## config.mk

```make
export PLATFORM = asap7
export DESIGN_NAME = serial_add_ctrl
export DESIGN_NICKNAME = d
export VERILOG_FILES = /design/src/rtl/serial_add_pkg.sv /design/src/rtl/fa_bit_cell.sv /design/src/rtl/serial_add_ctrl.sv
export SDC_FILE = /design/constraint.sdc
export NUM_CORES = 1
export LEC_CHECK = 0
export BUFFER_PORTS_ARGS = -buffer_cell BUFx2_ASAP7_75t_R
export CORE_ASPECT_RATIO = 0.8
export CORE_MARGIN = 1.5
export CORE_UTILIZATION = 62
export CORNER = TC
export CTS_CLUSTER_DIAMETER = 10
export DETAILED_ROUTE_END_ITERATION = 10
export PLACE_DENSITY = 0.89
export SLEW_MARGIN = 20
export SYNTH_ARGS = -nofsm -noshare
export SYNTH_HDL_FRONTEND = slang
export SYNTH_SLANG_ARGS = --single-unit
```

## constraint.sdc

```tcl
# times in ps, capacitances in fF
create_clock -name clk -period 370 [get_ports clk]
set_input_delay 74 -clock clk [delete_from_list [all_inputs] [get_ports clk]]
set_output_delay 74 -clock clk [all_outputs]
set_load 2 [all_outputs]
```

## src/rtl/serial_add_pkg.sv

```systemverilog
// Shared definitions for the bit-serial adder controller.
//   state_e      : controller FSM state type
//   DefaultWidth : default operand/result width in bits
package serial_add_pkg;

  localparam int unsigned DefaultWidth = 8;

  typedef enum logic [1:0] {
    StIdle  = 2'd0,
    StRun   = 2'd1,
    StDrain = 2'd2,
    StDone  = 2'd3
  } state_e;

endpackage

```

## src/rtl/fa_bit_cell.sv

```systemverilog
// Registered 1-bit full adder cell.
//   clk, rst_n : clock, asynchronous active-low reset
//   a, b, c    : addend bits and carry-in
//   s, co      : registered sum and carry-out (cleared on reset)
module fa_bit_cell (
  input  logic clk,
  input  logic rst_n,
  input  logic a,
  input  logic b,
  input  logic c,
  output logic s,
  output logic co
);

  always_ff @(posedge clk or negedge rst_n) begin
    if (!rst_n) begin
      s  <= 1'b0;
      co <= 1'b0;
    end else begin
      s  <= a ^ b ^ c;
      co <= (a & b) | (a & c) | (b & c);
    end
  end

endmodule

```

## src/rtl/serial_add_ctrl.sv

```systemverilog
// Bit-serial adder controller: computes {cout,sum} = a + b + cin, LSB first, through one
// registered full-adder cell. Result appears WIDTH+2 cycles after start is accepted.
//   clk, rst_n : clock, asynchronous active-low reset
//   start      : request, sampled only in idle
//   a, b, cin  : operands, captured when start is accepted
//   busy       : high while running or draining
//   done       : one-cycle pulse when sum/cout are updated
//   sum, cout  : result, held until the next result is produced
module serial_add_ctrl
  import serial_add_pkg::*;
#(
  parameter int unsigned WIDTH = DefaultWidth
) (
  input  logic             clk,
  input  logic             rst_n,
  input  logic             start,
  input  logic [WIDTH-1:0] a,
  input  logic [WIDTH-1:0] b,
  input  logic             cin,
  output logic             busy,
  output logic             done,
  output logic [WIDTH-1:0] sum,
  output logic             cout
);

  localparam int unsigned CntW = $clog2(WIDTH);
  localparam logic [CntW-1:0] LastCnt = CntW'(WIDTH - 1);

  state_e           state_q;
  logic [WIDTH-1:0] a_sh_q;
  logic [WIDTH-1:0] b_sh_q;
  logic [WIDTH-1:0] res_sh_q;
  logic [WIDTH-1:0] res_next;
  logic             cin_q;
  logic [CntW-1:0]  cnt_q;
  logic             cell_c;
  logic             cell_s;
  logic             cell_co;

  // Bit 0 takes the captured carry-in; later bits chain the cell's registered carry.
  assign cell_c   = (cnt_q == '0) ? cin_q : cell_co;
  // Cell output lags one cycle, so the bit shifted in here belongs to the previous RUN cycle.
  assign res_next = {cell_s, res_sh_q[WIDTH-1:1]};

  fa_bit_cell u_cell (
    .clk   (clk),
    .rst_n (rst_n),
    .a     (a_sh_q[0]),
    .b     (b_sh_q[0]),
    .c     (cell_c),
    .s     (cell_s),
    .co    (cell_co)
  );

  always_ff @(posedge clk or negedge rst_n) begin
    if (!rst_n) begin
      state_q  <= StIdle;
      a_sh_q   <= '0;
      b_sh_q   <= '0;
      res_sh_q <= '0;
      cin_q    <= 1'b0;
      cnt_q    <= '0;
      busy     <= 1'b0;
      done     <= 1'b0;
      sum      <= '0;
      cout     <= 1'b0;
    end else begin
      done <= 1'b0;
      unique case (state_q)
        StIdle: begin
          if (start) begin
            a_sh_q  <= a;
            b_sh_q  <= b;
            cin_q   <= cin;
            cnt_q   <= '0;
            busy    <= 1'b1;
            state_q <= StRun;
          end
        end
        StRun: begin
          a_sh_q <= {1'b0, a_sh_q[WIDTH-1:1]};
          b_sh_q <= {1'b0, b_sh_q[WIDTH-1:1]};
          if (cnt_q != '0) begin
            res_sh_q <= res_next;
          end
          if (cnt_q == LastCnt) begin
            state_q <= StDrain;
          end else begin
            cnt_q <= cnt_q + 1'b1;
          end
        end
        StDrain: begin
          // Last sum bit and its carry-out land here; publish the full result.
          res_sh_q <= res_next;
          sum      <= res_next;
          cout     <= cell_co;
          cnt_q    <= '0;
          busy     <= 1'b0;
          done     <= 1'b1;
          state_q  <= StDone;
        end
        StDone: begin
          state_q <= StIdle;
        end
        default: state_q <= StIdle;
      endcase
    end
  end

endmodule

```

==> results.ini, run 1 <==
[place]
port_buffers = 30
dp_hpwl_um = 378
gp_congestion = 0.511

[cells_and_area]
antenna-diode-count = 0
areaGrowthSynthToFinish_pct = 17.5
final_cell_mix = INVx1, DFFASRHQNx1, TIEHIx1, BUFx2, AO22x1
final_nets = 280
post_route_cells_drive_above_1_share_pct = 26.9
fillers = 234
final_common_cell = INVx1

[sta]
setup_violations = 0
fin_hold_ws_ps = 31.5
finalHoldViolCount = 0
slew_headroom_pct = 42.8
worst_slew_pin_slew_ps = 183
setup_total_negative_slack_ps = 0
fmax_mhz = 3790
drv_slew = 0
period_minus_slack_ps = 264
finalClockSkew_ps = 5.39
finalCritPeriodShare_pct = 71.4
rsz0062_at_grt = false

[power_and_ir_drop]
p_switching_mw = 0.243
swShare_pct = 38.3
p_leak_nw = 20.3
pwr-share-seq_pct = 40.9
powerDensity_nw_per_um2 = 18200
clkPwrFrac_pct = 11.7
pwr-share-comb_pct = 47.4
peakVddDrop_mv = 5.67
p_int_mw = 0.391

[cts]
cts_made_buffers = 5
cts_setup_buffers = 0
ctsHoldBuffers = 0
clock_latency_ps = 55
clock_path_buffers = 2
post_cts_resized = 0
cts-root-buf = BUFx2
h-tree-depth = 2
clk_pin_slew_ps = 40
clock-sinks = 42
cts_tree = built

[detailed_routing]
dr_wl_m4_um = 56
dr_wl_m3_um = 242
wirelength_um = 495
m2Wirelength_um = 172
drtPass1Iterations = 4
drc = 0
vias = 1926
postRouteAntennaNets = 0
drtIter0Drc = 37
via_per_inst = 6.34
avgRoutedWirePerCell_um = 1.63

[setup_path]
critPathCaptureType = flip-flop
crit_type = reg -> reg
critPathSlowestCell = AND4x1
reg2reg_to = res_sh_q[1]
r2r_setup_slack_ps = 106
r2r-start = state_q[1]
rr_worst_depth = 4
worstPathRequired_ps = 411
critPathBufInv = 1
worst_ep_arrival_time_ps = 305
critPathLaunchType = flip-flop
path_max_fanout = 26
cpPeakStageDelay_ps = 73
crit_family = simple AND/OR/NAND/NOR gates
cp_cell_sequence = BUFx3 -> AND4x1 -> OR2x6 -> OA21x2

[synthesis]
yosysUniqueCellTypes = 27
yosysWarnings = 1
netlist_area_um2 = 29.7
avgSynthCellArea_um2 = 0.156
syn_inst = 190
ys_ff_latch = 42
synth-seq-area-share_pct = 53.6

[global_route]
grt_overflow = 0
grt_max_degree = 43
grt_pass1_wl_um = 790
grt_use_total_pct = 6.25
grt_pass1_vias = 1740

[min_path]
hold_path.startpoint = cin
whs_path_depth = 3
hold_class = in -> reg
worstHoldEndpoint = cin_q

[run_status]
status = finished, final reports clean

[floorplanning]
die_y_um = 9.19
die_area_um2 = 98.7
initial_core_util_pct = 64.7
ios = 31
die_w_um = 10.7
rows = 22
core_um2 = 45.9

[flow_run]
cap_violations = 0

layout make-up:
cell class,count,area [um2],area share (%)
Clock buffer,6,0.569,1.63
Clock inverter,2,0.190,0.543
Inverter,44,1.94,5.56
Multi-Input combinational cell,92,10.8,30.9
Sequential cell,42,15.9,45.7
Tap cell,44,1.28,3.68
Tie cell,42,1.84,5.27
Timing Repair Buffer,32,2.36,6.77
Yosys cell counts, drive strengths merged:
master,n,area (um2)
OA21,13,1.33
AND2,2,0.233
BUF,11,1.01
NAND2,4,0.350
AO32,3,0.350
AOI211,1,0.175
AO22,28,3.83
XNOR2,1,0.175
AO31,1,0.233
TIEHI,1,0.0437
OR2,1,0.175
AND3,9,0.787
AND4,3,0.306
AOI21,6,0.700
OAI21,8,0.933
OR4,1,0.102
AO21,7,0.627
INV,44,1.94
DFFASRHQN,42,15.9
OR3,3,0.262
FA,1,0.204
cells by family (layout without fill, tap and decap cells):
group | Yosys count | count (layout) | synth area share, %
buffers and inverters | 55 | 84 | 9.92
other | 1 | 42 | 0.147
flip-flops | 42 | 42 | 53.6
adder cells (fa/ha/maj) | 1 | 1 | 0.688
XOR/XNOR | 1 | 1 | 0.589
AO/OA/AOI/OAI | 67 | 67 | 27.6
AND/OR/NAND/NOR | 23 | 23 | 7.47
stage by stage:
step / total power, mW / setup WS (ps) / std cells / cell area, um2 / util (%)
5_1_grt: 0.655 / 104 / 304 / 34.9 / 76.0
4_1_cts: 0.635 / 106 / 304 / 34.9 / 76.0
6_report: 0.634 / 106 / 304 / 34.9 / 76.0
2_1_floorplan: 0.526 / 162 / 231 / 31.5 / -
3_5_place_dp: 0.565 / 114 / 296 / 34.1 / 74.4
3_3_place_gp: 0.556 / 116 / 296 / 34.1 / 74.4
state kept, by name, indices dropped and copies added, names as in the netlist:
signal / count
u_cell.co: 1
done: 1
cout: 1
res_sh_q: 7
u_cell.s: 1
b_sh_q: 8
cnt_q: 3
a_sh_q: 8
cin_q: 1
state_q: 2
sum: 8
busy: 1
worst register-to-register path, delay by kind of cell, from the launching register on:
family                 cells  stage delay [ps]
and+or+nand+nor            2              117
buffers and inverters      1               44
DFF                        1               66
AOI/OAI and AO/OA          1               22
how the worst max path moves through the flow:
stage | start | end | slack [ps] | cells past startpoint
after floorplan | cnt_q[0] | u_cell.s | 162 | 5
after global placement | state_q[1] | res_sh_q[5] | 116 | 4
after detailed placement | state_q[1] | res_sh_q[5] | 114 | 4
after CTS | state_q[1] | res_sh_q[1] | 106 | 4
after global routing | state_q[1] | res_sh_q[1] | 104 | 4
final | state_q[1] | res_sh_q[1] | 106 | 4
per-layer routing:
layer / global-route usage (%) / up-vias / share of wire [%]
M7: 0 / - / 0
M2: 13.6 / 1038 / 35
M4: 2.26 / 23 / 11
M5: 2.62 / 0 / 4.6
M3: 12.2 / 136 / 49
M6: 0 / 0 / 0
M1: - / 729 / -
power by group through the flow:
stage / Clock (mW) / Sequential [mW] / Combinational, mW
5_1_grt: 0.0792 / 0.262 / 0.314
3_5_place_dp: 0 / 0.264 / 0.301
4_1_cts: 0.0748 / 0.259 / 0.301
6_report: 0.0744 / 0.259 / 0.300
3_3_place_gp: 0 / 0.263 / 0.294
2_1_floorplan: 0 / 0.255 / 0.271
(Power assumes the default switching activity.)
==> run 2: changes to the inputs <==
--- a/config.mk
+++ b/config.mk
@@ -5,14 +5,15 @@
 export SDC_FILE = /design/constraint.sdc
 export NUM_CORES = 1
 export LEC_CHECK = 0
+export ABC_AREA = 1
 export BUFFER_PORTS_ARGS = -buffer_cell BUFx2_ASAP7_75t_R
 export CORE_ASPECT_RATIO = 0.8
 export CORE_MARGIN = 1.5
-export CORE_UTILIZATION = 62
+export CORE_UTILIZATION = 52
 export CORNER = TC
 export CTS_CLUSTER_DIAMETER = 10
 export DETAILED_ROUTE_END_ITERATION = 10
-export PLACE_DENSITY = 0.89
+export PLACE_DENSITY = 0.8
 export SLEW_MARGIN = 20
 export SYNTH_ARGS = -nofsm -noshare
 export SYNTH_HDL_FRONTEND = slang
==> constraint.sdc (replaced) <==
# times in ps, capacitances in fF
create_clock -name clk -period 240 [get_ports clk]
set_input_delay 48 -clock clk [delete_from_list [all_inputs] [get_ports clk]]
set_output_delay 48 -clock clk [all_outputs]
set_load 2 [all_outputs]
==> run 2 against run 1 <==
Net effect:
- clock power up 37%
- die area is 20% higher
- register-to-register slack got worse by 98 ps
- total power grew 73%
- via count up 2.6%
- hold slack worse by 24 ps
- synthesized cell count increased by 13%
- largest cell class unchanged
==> results.ini, run 2 <==
[sta]
worst_slew_pin_slew_ps = 141
setup_total_negative_slack_ps = 0
fin_hold_ws_ps = 7.35
finalCritPeriodShare_pct = 96.5
fmax_mhz = 4320
slew_headroom_pct = 56.1
finalHoldViolCount = 0
rsz0062_at_grt = false
finalClockSkew_ps = 5.52
drv_slew = 0
period_minus_slack_ps = 232
setup_violations = 0

[cells_and_area]
largestRegisters = a_sh_q: 8 flops, b_sh_q: 8 flops, sum: 8 flops
post_route_cells_drive_above_1_share_pct = 24.0
areaGrowthSynthToFinish_pct = 18.4
final_cell_mix = DFFASRHQNx1, TIEHIx1, NAND2x1, BUFx2, INVx1
fillers = 331
final_nets = 313
antenna-diode-count = 0

[synthesis]
yosysTopAreaCellShare_pct = 49.6
netlist_top_cells_area = DFFASRHQNx1, NAND2x1, OAI21x1
yosysUniqueCellTypes = 24
netlist_area_um2 = 32.1
avgSynthCellArea_um2 = 0.150
netlist_top_cells_count = DFFASRHQNx1, NAND2x1, INVx1
async_reset_ff_share_pct = 100
yosysWarnings = 1
syn_inst = 214
yosysMostFrequentCell = DFFASRHQNx1
ys_ff_latch = 42
ys.flop_type = DFFASRHQNx1
netlist.top_cell.by_area = DFFASRHQNx1
synth-seq-area-share_pct = 49.6

[detailed_routing]
via_per_inst = 5.78
postRouteAntennaNets = 0
drc = 0
wirelength_um = 505
avgRoutedWirePerCell_um = 1.48
drtPass1Iterations = 2
drtIter0Drc = 55
vias = 1977

[setup_path]
critPathCaptureType = flip-flop
critPathLaunchType = flip-flop
cp_common_cell = NAND2x1
r2r_setup_slack_ps = 8
worst_ep_arrival_time_ps = 267
cpPeakStageDelay_ps = 76
r2r-start = state_q[1]
rr_worst_depth = 5
reg2reg_to = res_sh_q[7]
worstPathRequired_ps = 276
crit_type = reg -> reg
path_max_fanout = 7
cp_cell_sequence = BUFx3 -> NOR2x2 -> AOI21x1 -> NAND2x1 -> NAND2x1
critPathSlowestCell = DFFASRHQNx1

[cts]
clock-sinks = 42
cts-root-buf = BUFx2
clock_latency_ps = 54
clk_pin_slew_ps = 37
h-tree-depth = 2
clock_path_buffers = 2
post_cts_resized = 0
cts_tree = built
cts_made_buffers = 5

[global_route]
grt_use_total_pct = 5.56
grt_overflow = 0
grt_pass1_wl_um = 832
grt_max_degree = 43
grt_pass1_vias = 1824

[place]
dp_hpwl_um = 380
gp_congestion = 0.545
port_buffers = 30

[floorplanning]
die_w_um = 11.8
core_um2 = 59.0
die_y_um = 10.0
rows = 25
initial_core_util_pct = 54.3
die_area_um2 = 118
ios = 31

[power_and_ir_drop]
p_leak_nw = 24.6
report.power.total_mw = 1.10
powerDensity_nw_per_um2 = 28800
peakVddDrop_mv = 8.64

[min_path]
worstHoldEndpoint = b_sh_q[5]
hold_class = in -> reg
hold_path.startpoint = b[5]
whs_path_depth = 3

[flow_run]
cap_violations = 0

[run_status]
status = finished, final reports clean

==> run 2: cell types whose count changed in the layout (fill, tap and decap cells not counted), moves of 4 or more <==
cell,previous run,this run
AO21x1,6,12
AOI21x1,6,19
AO22x2,11,2
BUFx3,2,9
AO22x1,17,0
NAND2x1,4,36
AND2x4,1,8
INVx1,43,30
NOR2x1,0,12
OAI21x1,8,24
OA21x2,13,1
AND3x1,9,1
AND2x2,1,5
==> run 2: how the worst max path moves through the flow <==
stage / slack, ps / to / depth (start not counted) / start
after CTS: 2 / res_sh_q[7] / 5 / state_q[0]
after detailed placement: 8 / res_sh_q[7] / 5 / state_q[0]
final: 8 / res_sh_q[7] / 5 / state_q[1]
after global routing: 0.3 / res_sh_q[6] / 5 / state_q[1]
after floorplan: 11 / res_sh_q[1] / 5 / state_q[0]
after global placement: 11 / res_sh_q[7] / 5 / state_q[0]
==> run 2: cell type report <==
type / count / area, um2 / area share, %
clock inverters: 1 / 0.0729 / 0.192
repair buffers: 41 / 3.27 / 8.60
well taps: 50 / 1.46 / 3.84
multi-input cells: 126 / 13.3 / 34.9
tie cells: 42 / 1.84 / 4.84
clock buffers: 6 / 0.539 / 1.42
inverters: 34 / 1.63 / 4.30
flip-flops and latches: 42 / 15.9 / 41.9
==> run 2: routing by layer <==
metal / wire length, um / GRT usage (%)
M7: 0 / 0
M6: 0 / 0
M5: 25 / 2.70
M4: 52 / 1.94
M3: 234 / 9.95
M2: 192 / 12.9
==> run 2: per-stage QoR <==
step / setup WS [ps] / util [%] / area (um2) / cells
after floorplan: 11.5 / - / 33.9 / 255
after global placement: 10.6 / 63.0 / 37.2 / 334
after detailed placement: 7.93 / 63.0 / 37.2 / 334
after CTS: 2.20 / 64.1 / 37.8 / 341
after global routing: 0.327 / 64.3 / 38.0 / 342
final: 8.32 / 64.3 / 38.0 / 342
==> run 2: report_power, final <==
group	switching, mW	leakage [nW]	internal (mW)	total (mW)
clock network	0.0649	0.657	0.0370	0.102
logic	0.361	16.8	0.241	0.601
registers	0.0600	7.18	0.333	0.393
==> run 2: cell families (layout without fill, tap and decap cells) <==
family | Yosys count | in the layout | synth area share (%)
compound gates | 58 | 58 | 20.1
fa+ha+maj | 1 | 1 | 0.636
buf+inv | 45 | 82 | 8.95
flops | 42 | 42 | 49.6
other cells | 1 | 42 | 0.136
simple gates | 67 | 67 | 20.5
==> run 2: critical path: cells and delay by family (launching register included) <==
family	cells	cell delay [ps]
AOI/OAI and AO/OA	1	46
DFF	1	76
buffers and inverters	1	31
and+or+nand+nor	3	57
==> run 2: what timing repair did <==
item	in CTS	in global routing
setup buffers	0	1
hold buffers	0	0
setup endpoints to repair	0	10
==> run 3: changes to the inputs <==
--- a/config.mk
+++ b/config.mk
@@ -7,13 +7,15 @@
 export LEC_CHECK = 0
 export ABC_AREA = 1
 export BUFFER_PORTS_ARGS = -buffer_cell BUFx2_ASAP7_75t_R
+export CELL_PAD_IN_SITES_DETAIL_PLACEMENT = 0
+export CELL_PAD_IN_SITES_GLOBAL_PLACEMENT = 1
 export CORE_ASPECT_RATIO = 0.8
 export CORE_MARGIN = 1.5
-export CORE_UTILIZATION = 52
+export CORE_UTILIZATION = 47
 export CORNER = TC
 export CTS_CLUSTER_DIAMETER = 10
 export DETAILED_ROUTE_END_ITERATION = 10
-export PLACE_DENSITY = 0.8
+export PLACE_DENSITY = 0.84
 export SLEW_MARGIN = 20
 export SYNTH_ARGS = -nofsm -noshare
 export SYNTH_HDL_FRONTEND = slang
==> constraint.sdc (replaced) <==
# times in ps, capacitances in fF
create_clock -name clk -period 220 [get_ports clk]
set_input_delay 44 -clock clk [delete_from_list [all_inputs] [get_ports clk]]
set_output_delay 44 -clock clk [all_outputs]
set_load 2 [all_outputs]
==> run 3 against run 2 <==
Net effect:
- the run now ends with setup timing unresolved
- total power rose by 20%
- via count rose by 3.9%
- clock skew fell by 0.56 ps
- die area rose by 7.6%
- wire length rose by 7.3%
- maximum frequency rose by 2.9%
- critical path type unchanged
==> results.ini, run 3 (synthesis gave the netlist of run 2 again) <==
[run_status]
status = complete, but fails checks
violations = setup timing

[sta]
setup_violations = 1
setup_total_negative_slack_ps = -5.24
slew_headroom_pct = 77.2
finalClockSkew_ps = 4.96
worst_slew_pin_slew_ps = 73.0
drv_slew = 0
finalCritPeriodShare_pct = 102
fmax_mhz = 4440
period_minus_slack_ps = 225
rsz0062_at_grt = true
finalHoldViolCount = 0
fin_ws_ps = -5.24

[cts]
cts-root-buf = BUFx2
clk_pin_slew_ps = 36
cts_made_buffers = 5
cts_tree = built
clock-sinks = 42
clock_path_buffers = 2
h-tree-depth = 2
clock_latency_ps = 54

[floorplanning]
rows = 26
die_area_um2 = 127
initial_core_util_pct = 49.8
ios = 31
core_um2 = 64.4
die_w_um = 12.2
die_y_um = 10.4

[cells_and_area]
final_util_pct = 62.4
fillers = 339
post_route_cells_drive_above_1_share_pct = 28.9
antenna-diode-count = 0
ff_latch_area_um2 = 15.9
final_nets = 328
multiInputGateArea_um2 = 13.5
largestRegisters = a_sh_q: 8 flops, b_sh_q: 8 flops, sum: 8 flops
areaGrowthSynthToFinish_pct = 25.3
final_cell_mix = DFFASRHQNx1, TIEHIx1, BUFx2, NAND2x1, INVx1

[global_route]
grt_pass1_wl_um = 895
grt_use_total_pct = 5.39
grt_pass1_vias = 2006
grt_overflow = 0
grt_max_degree = 28

[detailed_routing]
drtIter0Drc = 52
wirelength_um = 542
avgRoutedWirePerCell_um = 1.51
via_per_inst = 5.71
postRouteAntennaNets = 0
vias = 2054
drc = 0
drtPass1Iterations = 2

[power_and_ir_drop]
p_leak_nw = 27.7
report.power.total_mw = 1.31
powerDensity_nw_per_um2 = 32700
peakVddDrop_mv = 8.64

[setup_path]
worst_ep_arrival_time_ps = 260
crit_type = reg -> reg
critPathCaptureType = flip-flop
cp_cell_sequence = AND2x2 -> AO21x1 -> OAI21x1 -> FAx1 -> INVx1
worstPathRequired_ps = 255
cpPeakStageDelay_ps = 72
critPathSlowestCell = DFFASRHQNx1
path_max_fanout = 2
critPathLaunchType = flip-flop

[flow_run]
cap_violations = 0

[place]
port_buffers = 30
gp_congestion = 0.525
dp_hpwl_um = 399

[min_path]
hold_class = in -> reg

-- run 3: cell types whose count changed in the layout (fill, tap and decap cells not counted), sizes merged --
cell  change
INV       -1
BUF      +17
-- run 3: final cells by class --
class                   count  area share [%]
inverters                  34            4.06
well taps                  52            3.77
tie cells                  42            4.57
multi-input cells         126            33.6
flip-flops and latches     42            39.6
repair buffers             56            12.4
clock buffers               8            2.03
-- run 3: timing repair --
action                                  in CTS  in global routing
hold buffers                                 1                  3
setup buffers                                5                  4
resized for setup                            1                  4
endpoints found under the setup margin       1                  8
hold endpoints to repair                    15                  3
pin swaps                                    4                  5
-- run 3: path summary, 6_finish.rpt --
check                      cells past startpoint  slack [ps]     endpoint   startpoint
min reg2reg                                    3          63  res_sh_q[3]  res_sh_q[4]
max reg2reg                                    5          -5     u_cell.s     cnt_q[1]
min in group asynchronous                      2           5       sum[4]        rst_n
min                                            3           4    a_sh_q[5]         a[5]
max                                            5          -5     u_cell.s     cnt_q[1]
max in group asynchronous                      3         145    a_sh_q[2]        rst_n
-- run 3: metrics by stage --
step | hold WS, ps | area (um2) | setup slack [ps] | cells
2_1_floorplan | 22.8 | 33.9 | -5.71 | 255
6_report | 4.24 | 40.2 | -5.24 | 360
3_3_place_gp | 56.0 | 37.8 | -6.59 | 339
3_5_place_dp | 56.1 | 37.8 | -8.38 | 339
5_1_grt | 0.779 | 40.2 | -10.3 | 360
4_1_cts | 1.09 | 39.3 | -5.67 | 353
-- run 3: per-layer routing --
metal / GRT usage (%) / vias up / share of wire (%) / wire length (um)
M3: 9.81 / 81 / 46 / 249
M2: 12.2 / 1145 / 40 / 218
M7: 0 / - / 0 / 0
M6: 0 / 0 / 0 / 0
M1: - / 800 / - / -
M5: 2.80 / 0 / 6.1 / 33
M4: 1.76 / 28 / 7.6 / 41
-- run 3: critical path: cells and delay by family (launching register included) --
kind / cells / cell delay, ps
adders and majority gates: 1 / 52
DFF: 1 / 72
buffers and inverters: 1 / 18
AOI/OAI and AO/OA: 2 / 34
and+or+nand+nor: 1 / 30
-- run 3: report_power, final --
part / switching [mW] / internal [mW] / leakage (nW)
clock network: 0.0709 / 0.0617 / 0.955
registers: 0.0605 / 0.363 / 7.18
logic: 0.428 / 0.330 / 19.5
